## src/rtl/bcd_scan_7seg.sv

```systemverilog
// bcd_scan_7seg: latches packed BCD once it has been stable and multiplexes three digits onto one 7-segment bus
// Ports: clk, rst (sync, active-high); bdc[11:0] packed BCD {hundreds, tens, units};
//        seg[6:0] {g..a} active-low; an[2:0] {hundreds, tens, units} active-low;
//        upd one-cycle pulse when the latched value changes; err high while a latched nibble exceeds 9.
// Optional macro LZB_EN: leading-zero blanking of the hundreds and tens slots.
module bcd_scan_7seg #(
    parameter int SCAN_DIV   = 1000,
    parameter int STABLE_CYC = 12
) (
    input  logic        clk,
    input  logic        rst,
    input  logic [11:0] bdc,
    output logic [6:0]  seg,
    output logic [2:0]  an,
    output logic        upd,
    output logic        err
);
    localparam int SW = $clog2(STABLE_CYC + 1);
    localparam int PW = $clog2(SCAN_DIV);
    localparam logic [SW-1:0] STAB_MAX = SW'(STABLE_CYC);
    localparam logic [SW-1:0] STAB_HIT = SW'(STABLE_CYC - 1);
    localparam logic [PW-1:0] PRE_MAX  = PW'(SCAN_DIV - 1);

    logic [11:0]   bdc_q, disp_q, disp_d;
    logic [SW-1:0] stab_q, stab_d;
    logic [PW-1:0] pre_q, pre_d;
    logic [1:0]    idx_q, idx_d;
    logic [6:0]    seg_q, seg_d;
    logic [2:0]    an_q, an_d;
    logic          upd_q, upd_d, err_q, err_d;
    logic          same, latch, wrap;
    logic [3:0]    nib;

    function automatic logic [6:0] dec(input logic [3:0] n);
        case (n)
            4'd0:    dec = 7'h40;
            4'd1:    dec = 7'h79;
            4'd2:    dec = 7'h24;
            4'd3:    dec = 7'h30;
            4'd4:    dec = 7'h19;
            4'd5:    dec = 7'h12;
            4'd6:    dec = 7'h02;
            4'd7:    dec = 7'h78;
            4'd8:    dec = 7'h00;
            4'd9:    dec = 7'h10;
            default: dec = 7'h06;
        endcase
    endfunction

    always_comb begin
        same   = bdc == bdc_q;
        // a mismatch on the latch cycle wins, so the latch also requires same
        latch  = same && stab_q == STAB_HIT;
        stab_d = !same ? '0 : (stab_q != STAB_MAX ? stab_q + 1'b1 : stab_q);
        disp_d = latch ? bdc : disp_q;
        upd_d  = latch && bdc != disp_q;
        err_d  = disp_q[11:8] > 4'd9 || disp_q[7:4] > 4'd9 || disp_q[3:0] > 4'd9;
        wrap   = pre_q == PRE_MAX;
        pre_d  = wrap ? '0 : pre_q + 1'b1;
        idx_d  = wrap ? (idx_q == 2'd2 ? 2'd0 : idx_q + 2'd1) : idx_q;
        nib    = idx_q == 2'd2 ? disp_q[11:8] : idx_q == 2'd1 ? disp_q[7:4] : disp_q[3:0];
`ifdef LZB_EN
        an_d   = (idx_q == 2'd2 && disp_q[11:8] == 4'd0) || (idx_q == 2'd1 && disp_q[11:4] == 8'd0) ? 3'b111 :
                 idx_q == 2'd2 ? 3'b011 : idx_q == 2'd1 ? 3'b101 : 3'b110;
        seg_d  = an_d == 3'b111 ? 7'h7F : dec(nib);
`else
        an_d   = idx_q == 2'd2 ? 3'b011 : idx_q == 2'd1 ? 3'b101 : 3'b110;
        seg_d  = dec(nib);
`endif
    end

    always_ff @(posedge clk) begin
        if (rst) begin
            bdc_q  <= '0;
            stab_q <= '0;
            disp_q <= '0;
            pre_q  <= '0;
            idx_q  <= '0;
            seg_q  <= 7'h7F;
            an_q   <= 3'b111;
            upd_q  <= 1'b0;
            err_q  <= 1'b0;
        end else begin
            bdc_q  <= bdc;
            stab_q <= stab_d;
            disp_q <= disp_d;
            pre_q  <= pre_d;
            idx_q  <= idx_d;
            seg_q  <= seg_d;
            an_q   <= an_d;
            upd_q  <= upd_d;
            err_q  <= err_d;
        end
    end

    assign seg = seg_q;
    assign an  = an_q;
    assign upd = upd_q;
    assign err = err_q;
endmodule

```

## config.mk

```make
export PLATFORM = ihp-sg13g2
export DESIGN_NAME = bcd_scan_7seg
export DESIGN_NICKNAME = d
export VERILOG_FILES = /design/src/rtl/bcd_scan_7seg.sv
export SDC_FILE = /design/constraint.sdc
export NUM_CORES = 1
export LEC_CHECK = 0
export BUFFER_PORTS_ARGS = -buffer_cell sg13g2_buf_4
export CORE_AREA = 20 20 145 99
export CTS_CLUSTER_SIZE = 8
export DETAILED_ROUTE_END_ITERATION = 8
export DIE_AREA = 0 0 165 119
export GPL_TIMING_DRIVEN = 1
export PLACE_DENSITY = 0.7
export SLEW_MARGIN = 20
export SYNTH_ARGS = -nofsm -noshare
export SYNTH_HDL_FRONTEND = slang
export SYNTH_SLANG_ARGS = --single-unit
export TNS_END_PERCENT = 100
```

## constraint.sdc

```tcl
create_clock -name clk -period 1.4 [get_ports clk]
set_input_delay 0.14 -clock clk [delete_from_list [all_inputs] [get_ports clk]]
set_output_delay 0.14 -clock clk [all_outputs]
set_load 0.01 [all_outputs]
```

==> impl_results.md, run 1 <==
- Status: finished, final reports clean
- IO buf count: 25
- Post-CTS Setup Inserts: 0
- ANT cells: 0
- Gr ovfl total: 0
- RR Startpoint: idx_q[1]
- Reg2Reg Depth: 7
- H-tree depth: 3
- Die area: 19600 sq um
- Commonest cells after routing, fill and taps aside: dfrbpq_1, tiehi, xnor2_1, buf_4, nor2b_1
- Worst VDD drop: 0.00408 V
- Register bit total from synthesis: 52
- Metal4 wire length: 37 um
- CTS Hold Bufs: 0
- Via Count: 1678
- Mapped Area: 4580 sq um
- Worst EP required: 1.52 ns
- Sequential area share after synthesis: 55.6%
- Crit path max fanout: 8
- Die height: roughly 120 um
- # Taps: 0
- Clk Latency, worst-skew pair: 0.23 ns
- First-pass GRT wire length: 11.2 mm
- Vias in the first global route: 1872
- DP HPWL: approximately 5.4 mm
- Kind of critical path: reg2reg
- Slew headroom: 89.7%
- RSZ-0062 raised after global routing: false
- Num ports: 26
- Die X: 165 um
- ANT nets after route: 0
- CP max stage cell: dfrbpq_1
- Yosys cell types: 27
- Cells along the critical path: buf_2 -> mux2_1 -> mux2_1 -> buf_1 -> nand3_1 -> a21oi_1 -> or2_1
- Top FF cell, synth: dfrbpq_1
- Max-cap violations: 0
- Layout overhead on the synthesized area: 19.5%
- Most used cell, CP: mux2_1
- DR WL/cell: 21.2 um
- CTS Sinks: 52
- DRT Metal2 WL: roughly 3.4 mm
- Compound-cell area share of the yosys netlist: 4.28%
- Hold EP: idx_q[0]
- Core ar.: approximately 9400 sq um
- Beginning of the worst hold path: rst
- Antenna violations before repair: 0
- Largest family of logic cells by synthesized area: simple AND/OR/NAND/NOR gates
- Final nets: ~330
- PD cells: 496 nW/um^2
- Tmin final: about 1.2 ns
- Final Wtd Congestion: 0.476
- Clk buf depth: 2
- DR WL Metal3: approximately 3.3 mm
- WP data arrival: 1.35 ns
- Post-synthesis mux area share: 9.55%
- # rows: 20
- Root Buffer: buf_4
- Hold Crit Depth: 2
- DRT Wirelength: about 6.8 mm
- Area share of and/or/nand/nor cells after synthesis: 15.8%
- Pre-antenna DRT Iters: 4
- Syn. warnings: 1
- CTS tree: built
- Largest net degree at the start of global routing: 9
- Post-CTS Resized: 0
- Crit start category: flip-flop
- Share of cells above drive strength 1: 11.5%
- Achievable Freq: slightly above 800 MHz
- Crit path largest cell delay: 0.23 ns
- Fin crit share: between 80% and 90%
- Hold Fails Final Rpt: 0
- Least-Margin Pin Slew: 0.258 ns
- Xor/xnor share of the synthesized area: 12.0%
- Total GRT Usage: 5.15%
- Starting Density: 48.5%
- Fin Setup TNS: 0 ns
- Max-fanout violation count: 0
- Post-route DRC: 0
- CP endpoint kind: flip-flop
- Worst R2R Setup Slack: 0.16 ns
- Via density: 5.21
- CTS Buf Count: 9
- Slew Limit Fails: 0
- Hold Path Class: in2reg
- Total design power: about 0.0027 W
- Critical R2R Capture: seg[6]
- Synth Area per Inst: 19.9 sq um
- Leakage: approximately 270 nW
- Initial drt markers: 55
- Post-Synthesis Cells: 230
- Final Skew: 0.00456 ns
- Clk slew on worst S/H paths: 0.05 ns
- Final Setup Violations: 0
## registers in the layout, indices dropped and copies added, names as in the netlist
name and flops:
upd 1, an 3, stab_q 4, bdc_q 12, seg 7, err 1
idx_q 2, pre_q 10, disp_q 12
## power by group
part           internal (W)  switching, W
clock network      0.000246      0.000314
logic             0.0000600     0.0000657
registers           0.00202     0.0000106
## cell type report
class,instances,area (sq um)
Timing Repair Buffer,37,454
Sequential cell,52,2550
Multi-Input combinational cell,162,1910
Clock buffer,9,131
Inverter,6,32.7
Tie cell,52,377
Clock inverter,4,21.8
Fill cell,487,3960
## worst max-delay path: cells and delay by family, from the launching register on
kind	cells	cell delay, ns
mux	2	0.34
buf+inv	2	0.30
flops	1	0.23
simple gates	2	0.18
compound gates	1	0.07
## how the worst max path moves through the flow
stage                  start      to  slack [ns]  depth (start not counted)
global route        idx_q[1]  seg[6]        0.07                          7
detailed placement  idx_q[1]  seg[6]        0.19                          7
floorplan           idx_q[1]  seg[3]        0.30                          6
CTS                 idx_q[1]  seg[6]        0.17                          7
finish              idx_q[1]  seg[6]        0.16                          7
global placement    idx_q[1]  seg[6]        0.19                          7
## synthesized netlist by cell type (all sizes together) (2+ instances only)
library cell  instances  area share (%)
nor3                  5            0.99
and2                  2            0.40
mux2                 24             9.5
or2                   3            0.59
nor2b                25             5.0
a21oi                 5            0.99
nand2                 4            0.63
xnor2                34              11
a21o                  2            0.55
xor2                  4             1.3
dfrbpq               52              56
nand3                 5            0.99
nand4                10             2.4
buf                   9             1.9
nand3b                2            0.55
nor2                 20             3.2
inv                   6            0.71
o21ai                11             2.2
or4                   2            0.63
## metrics by stage
stage / hold slack, ns / cell area, sq um / instances / util [%] / worst slack [ns]
after floorplan: 0.239 / 4950 / 281 / - / 0.304
after global placement: 0.283 / 5320 / 309 / 56.4 / 0.187
after detailed placement: 0.282 / 5320 / 309 / 56.4 / 0.189
after CTS: 0.0288 / 5470 / 322 / 58.0 / 0.167
after global routing: 0.0194 / 5470 / 322 / 58.0 / 0.0687
final: 0.0389 / 5470 / 322 / 58.0 / 0.162
## logic make-up (layout without fill, tap and decap cells)
family | Yosys count | count (layout)
compound gates | 20 | 20
xor+xnor | 38 | 38
buf+inv | 15 | 56
flops | 52 | 52
mux | 24 | 24
other cells | 1 | 52
simple gates | 80 | 80
## layer usage
layer | vias to the layer above | part of all wire (%) | GRT usage [%]
Metal5 | - | 0 | 0
Metal4 | 0 | 0.54 | 0
Metal3 | 15 | 49 | 9.09
Metal2 | 717 | 51 | 11.8
Metal1 | 946 | - | -
No activity file was read; power rests on OpenSTA's default activity.
==> run 2: changes to the inputs <==
--- a/config.mk
+++ b/config.mk
@@ -7,11 +7,13 @@
 export LEC_CHECK = 0
 export BUFFER_PORTS_ARGS = -buffer_cell sg13g2_buf_4
 export CORE_AREA = 20 20 145 99
+export CTS_BUF_LIST = sg13g2_buf_16
 export CTS_CLUSTER_SIZE = 8
 export DETAILED_ROUTE_END_ITERATION = 8
 export DIE_AREA = 0 0 165 119
 export GPL_TIMING_DRIVEN = 1
 export PLACE_DENSITY = 0.7
+export RECOVER_POWER = 100
 export SLEW_MARGIN = 20
 export SYNTH_ARGS = -nofsm -noshare
 export SYNTH_HDL_FRONTEND = slang
==> impl_results.md, run 2 (synthesis gave the netlist of run 1 again) <==
- Total GRT Usage: 5.20% (+0.051 points)
- Crit start category: flip-flop
- WP data arrival: 1.28 ns (-0.07 ns)
- Clk buf depth: 2 (unchanged)
- Comb power frac: 3.4% (-1.2 points)
- Crit path largest cell delay: 0.26 ns (+0.03 ns)
- Die height: 119 um (unchanged)
- Post-route DRC: 0 (unchanged)
- Share of cells above drive strength 1: 7.14% (-4.3 points)
- # rows: 20 (unchanged)
- ANT cells: 0 (unchanged)
- H-tree depth: 3 (unchanged)
- Worst EP required: 1.44 ns (-0.08 ns)
- Sw Ratio: 14.1% (-0.28 points)
- CTS Hold Bufs: 0 (unchanged)
- GR Util Metal3: 9.36% (+0.27 points)
- Commonest cells after routing, fill and taps aside: dfrbpq_1, tiehi, xnor2_1
- Pre-antenna DRT Iters: 4 (unchanged)
- Core ar.: 9430 sq um (unchanged)
- Worst VDD drop: 0.00449 V (+10%)
- CP max stage cell: or4_1
- CTS tree: built
- Worst R2R Setup Slack: 0.16 ns (about the same)
- Post-CTS Setup Inserts: 0 (unchanged)
- CTS Sinks: 52 (unchanged)
- Post-CTS Resized: 0 (unchanged)
- Max-fanout violation count: 0 (unchanged)
- Tmin final: 1.24 ns (-0.000374 ns)
- Max-cap violations: 0 (unchanged)
- Via Count: 1676 (-0.12%)
- Slew headroom: 89.1% (-0.57 points)
- Initial drt markers: 66 (+20%)
- Critical path depth in cells: 5 (-2)
- RSZ-0062 raised after global routing: false
- Hold Crit Depth: 2 (unchanged)
- Vias in the first global route: 1869 (-0.16%)
- Least-Margin Pin Slew: 0.273 ns (+0.0143 ns)
- Power share of the clock group: 38.7% (+18 points)
- Starting Density: 48.5% (unchanged)
- Die area: 19600 sq um (unchanged)
- Clk Latency, worst-skew pair: 0.16 ns (-0.07 ns)
- Hold Fails Final Rpt: 0 (unchanged)
- Root Buffer: buf_16
- Sequential power share: 57.9% (-17 points)
- Via density: 5.20 (-0.12%)
- Internal: 0.00303 W (+30%)
- Num ports: 26 (unchanged)
- Critical R2R Capture: disp_q[7]
- Worst Path Buf+Inv: 1 (-1)
- DP HPWL: 5.39 mm (unchanged)
- ANT nets after route: 0 (unchanged)
- Switch Pwr: 0.000497 W (+27%)
- Reg2Reg Depth: 5 (-2)
- Metal4 Usage GRT: 0% (unchanged)
- CTS Buf Count: 9 (unchanged)
- Layout overhead on the synthesized area: 25.0%
- DR WL/cell: 21.1 um (-0.28%)
- Slew Limit Fails: 0 (unchanged)
- Die X: 165 um (unchanged)
- CP delay by family, top: simple AND/OR/NAND/NOR gates
- Busiest layer in global routing: Metal2
- RR Startpoint: bdc_q[8]
- Beginning of the worst hold path: rst
- Antenna violations before repair: 0 (unchanged)
- Largest net degree at the start of global routing: 9 (unchanged)
- Hold Path Class: in2reg
- Status: finished, final reports clean
- Kind of critical path: reg2reg
- DRT Wirelength: 6.80 mm (-0.28%)
- IO buf count: 25 (unchanged)
- Total design power: 0.00353 W (+30%)
- Fin crit share: 88.4% (about the same)
- Clk slew on worst S/H paths: 0.02 ns (-0.03 ns)
- Crit path max fanout: 8 (unchanged)
- Cells along the critical path: xnor2_1 -> nand4_1 -> or4_1 -> buf_1 -> mux2_1
- Final Wtd Congestion: 0.476 (unchanged)
- CP endpoint kind: flip-flop
- Hold EP: idx_q[0]
- Fin Setup TNS: 0 ns (unchanged)
- Grt Metal2 use: 11.7% (-0.12 points)
- Final Skew: 0.00360 ns (-0.000959 ns)
- First-pass GRT wire length: 11.3 mm (+0.71%)
- Gr ovfl total: 0 (unchanged)
- Final Setup Violations: 0 (unchanged)
- Leakage: 269 nW (-2.1%)
- PD cells: 616 nW/um^2 (+24%)
- Achievable Freq: 808 MHz (about the same)
- Largest registers: bdc_q (12), disp_q (12), pre_q (10)
- Final nets: 334 (unchanged)
- # Taps: 0 (unchanged)
-- run 2: power by group through the flow --
stage	combinational (W)	clock, W	sequential, W
finish	0.000121	0.00136	0.00204
global route	0.000138	0.00144	0.00204
global placement	0.000124	0	0.00205
floorplan	0.0000669	0	0.00205
CTS	0.000125	0.00139	0.00204
detailed placement	0.000124	0	0.00205
-- run 2: how the worst max path moves through the flow --
stage / from / end
2_1_floorplan: idx_q[1] / seg[3]
3_3_place_gp: idx_q[1] / seg[6]
3_5_place_dp: idx_q[1] / seg[6]
4_1_cts: idx_q[1] / seg[6]
5_1_grt: bdc_q[8] / disp_q[7]
6_report: bdc_q[8] / disp_q[7]
-- run 2: layout make-up --
cell class	instances	area (sq um)
Fill cell	458	3710
Sequential cell	52	2550
Multi-Input combinational cell	162	1910
Timing Repair Buffer	37	430
Clock buffer	9	408
Tie cell	52	377
Inverter	6	32.7
Clock inverter	4	21.8
-- run 2: metal layers --
metal	routed length, um	vias to the layer above
Metal2	3460	725
Metal5	0	-
Metal3	3330	2
Metal4	12	0
Metal1	-	949
-- run 2: worst reg2reg max path, delay by kind of cell, from the launching register on --
kind                      cells  stage delay (ns)
muxes                         1             0.18
buffers and inverters         1             0.21
xor gates and xnor gates      1             0.09
and+or+nand+nor               2             0.46
DFF                           1             0.18
-- run 2: per-stage QoR --
step	instances	hold slack (ns)	setup WS, ns	cell area, sq um	utilization (%)
6_report	322	0.149	0.163	5720	60.7
5_1_grt	322	0.147	0.0697	5720	60.7
4_1_cts	322	0.102	0.179	5750	60.9
3_5_place_dp	309	0.282	0.189	5320	56.4
3_3_place_gp	309	0.283	0.187	5320	56.4
2_1_floorplan	281	0.239	0.304	4950	-
==> run 3: changes to the inputs <==
--- a/config.mk
+++ b/config.mk
@@ -12,6 +12,7 @@
 export DETAILED_ROUTE_END_ITERATION = 8
 export DIE_AREA = 0 0 165 119
 export GPL_TIMING_DRIVEN = 1
+export MAX_ROUTING_LAYER = Metal4
 export PLACE_DENSITY = 0.7
 export RECOVER_POWER = 100
 export SLEW_MARGIN = 20
==> constraint.sdc (replaced) <==
create_clock -name clk -period 1.5 [get_ports clk]
set_input_delay 0.15 -clock clk [delete_from_list [all_inputs] [get_ports clk]]
set_output_delay 0.15 -clock clk [all_outputs]
set_load 0.01 [all_outputs]
==> impl_results.md, run 3 (synthesis gave the netlist of run 1 again) <==
- Status: finished, final reports clean
- Tmin final: 1.28 ns (+0.0409 ns)
- Crit start category: flip-flop
- CTS tree: built
- Slew headroom: 86.7% (-2.5 points)
- Pre-antenna DRT Iters: 4 (unchanged)
- DR WL Metal3: 3.22 mm (-3.5%)
- Fill cells: 497 (+8.5%)
- ANT cells: 0 (unchanged)
- WP data arrival: 1.32 ns (+0.04 ns)
- Final Setup Violations: 0 (unchanged)
- Antenna violations before repair: 0 (unchanged)
- Max-cap violations: 0 (unchanged)
- Least-Margin Pin Slew: 0.335 ns (+0.0621 ns)
- Hold Fails Final Rpt: 0 (unchanged)
- Crit path max fanout: 7 (-1)
- Reg2Reg Depth: 7 (+2)
- Die height: 119 um (unchanged)
- Final Wtd Congestion: 0.586 (+23%)
- Highest metal used: Metal4
- Non-filler instance count after layout: 321 (-0.31%)
- Layout overhead on the synthesized area: 24.3%
- Fin Setup TNS: 0 ns (unchanged)
- Worst VDD drop: 0.00564 V (+26%)
- Post-route DRC: 0 (unchanged)
- Gr ovfl total: 0 (unchanged)
- Via Count: 1629 (-2.8%)
- # Taps: 0 (unchanged)
- Via density: 5.07 (-2.5%)
- Clk Latency, worst-skew pair: 0.16 ns (about the same)
- Sequential cell area: 2550 sq um (unchanged)
- Slew Limit Fails: 0 (unchanged)
- Largest registers: bdc_q (12), disp_q (12), pre_q (10)
- Worst EP required: 1.54 ns (+0.10 ns)
- CTS Buf Count: 9 (unchanged)
- Num ports: 26 (unchanged)
- Starting Density: 48.5% (unchanged)
- CTS Hold Bufs: 0 (unchanged)
- Post-CTS Resized: 0 (unchanged)
- PD cells: 576 nW/um^2 (-6.4%)
- Beginning of the worst hold path: bdc[10]
- Max-fanout violation count: 0 (unchanged)
- Largest net degree at the start of global routing: 9 (unchanged)
- Hold Path Class: in2reg
- # rows: 20 (unchanged)
- Final Skew: 0.00195 ns (-0.00166 ns)
- CP endpoint kind: flip-flop
- Leakage: 263 nW (-2.1%)
- Kind of critical path: reg2reg
- Metal4 wire length: 47 um (+290%)
- RR Startpoint: idx_q[1]
- Fin crit share: 85.2% (-3.2 points)
- Clk buf depth: 2 (unchanged)
- Clk slew on worst S/H paths: 0.02 ns (about the same)
- Die X: 165 um (unchanged)
- CTS Sinks: 52 (unchanged)
- DRT Metal2 WL: 3.37 mm (-2.4%)
- Placed cells: 308 (-0.32%)
- Final nets: 333 (-0.30%)
- Hold Crit Depth: 2 (unchanged)
- Root Buffer: buf_16
- Core ar.: 9430 sq um (unchanged)
- Critical R2R Capture: seg[4]
- Vias in the first global route: 1796 (-3.9%)
- Pre-CTS setup slack: 0.234 ns (+0.0446 ns)
- Multi-input logic area: 1910 sq um (unchanged)
- DP HPWL: 5.44 mm (+0.85%)
- H-tree depth: 3 (unchanged)
- First-pass GRT wire length: 11.1 mm (-2.2%)
- Initial drt markers: 49 (-26%)
- Achievable Freq: 782 MHz (-3.2%)
- DR WL/cell: 20.7 um (-2.1%)
- Share of cells above drive strength 1: 6.85% (-0.29 points)
- Hold EP: bdc_q[10]
- Total GRT Usage: 7.01% (+1.8 points)
- Post-CTS Setup Inserts: 0 (unchanged)
- Die area: 19600 sq um (unchanged)
- Setup ws final: 0.222 ns (+0.0591 ns)
- Commonest cells after routing, fill and taps aside: dfrbpq_1, tiehi, xnor2_1
- RSZ-0062 raised after global routing: false
- IO buf count: 25 (unchanged)
- DRT Wirelength: 6.64 mm (-2.4%)
- ANT nets after route: 0 (unchanged)
- Worst R2R Setup Slack: 0.22 ns (+0.06 ns)
[run 3: cell count changes in the layout (fill, tap and decap cells not counted), sizes merged]
cell         previous run  this run
buf                    36        38
dlygate4sd2            10         7
[run 3: worst max-delay path by stage]
stage	startpoint	endpoint	depth (start not counted)
after detailed placement	idx_q[1]	seg[4]	7
after global placement	idx_q[1]	seg[3]	6
after CTS	idx_q[1]	seg[4]	7
after global routing	bdc_q[8]	disp_q[7]	5
after floorplan	idx_q[1]	seg[3]	6
final	idx_q[1]	seg[4]	7
[run 3: through the flow]
| stage | total power (W) | hold WS [ns] | instance area [sq um] | utilization, % |
|---|---|---|---|---|
| floorplan | 0.00198 | 0.249 | 4950 | - |
| global placement | 0.00203 | 0.310 | 5310 | 56.3 |
| detailed placement | 0.00203 | 0.315 | 5310 | 56.3 |
| CTS | 0.00331 | 0.152 | 5740 | 60.9 |
| global route | 0.00337 | 0.155 | 5690 | 60.3 |
| finish | 0.00328 | 0.161 | 5690 | 60.3 |
[run 3: worst max-delay path, stage by stage, from the launching register on]
cell      delay (ns)
dfrbpq_1        0.27
buf_1           0.15
mux2_1          0.18
mux2_1          0.18
buf_1           0.12
o21ai_1         0.11
a221oi_1        0.10
inv_1           0.05
[run 3: area by class of cell]
cell class | instances | share of cell area [%]
sequential | 52 | 44.7
multi-input combinational | 162 | 33.5
clock buffer | 9 | 7.17
timing repair buffer | 36 | 7.01
tie | 52 | 6.63
inverter | 6 | 0.574
clock inverter | 4 | 0.382
[run 3: routing by layer]
layer	up-vias	GRT usage [%]
Metal1	943	-
Metal2	680	11.7
Metal3	6	8.80
Metal4	0	0
Metal5	-	-
[run 3: report_power, final]
| part | total (W) | switching [W] | internal (W) |
|---|---|---|---|
| Clock | 0.00127 | 0.000387 | 0.000879 |
| Sequential | 0.00190 | 0.00000946 | 0.00189 |
| Combinational | 0.000112 | 0.0000601 | 0.0000520 |
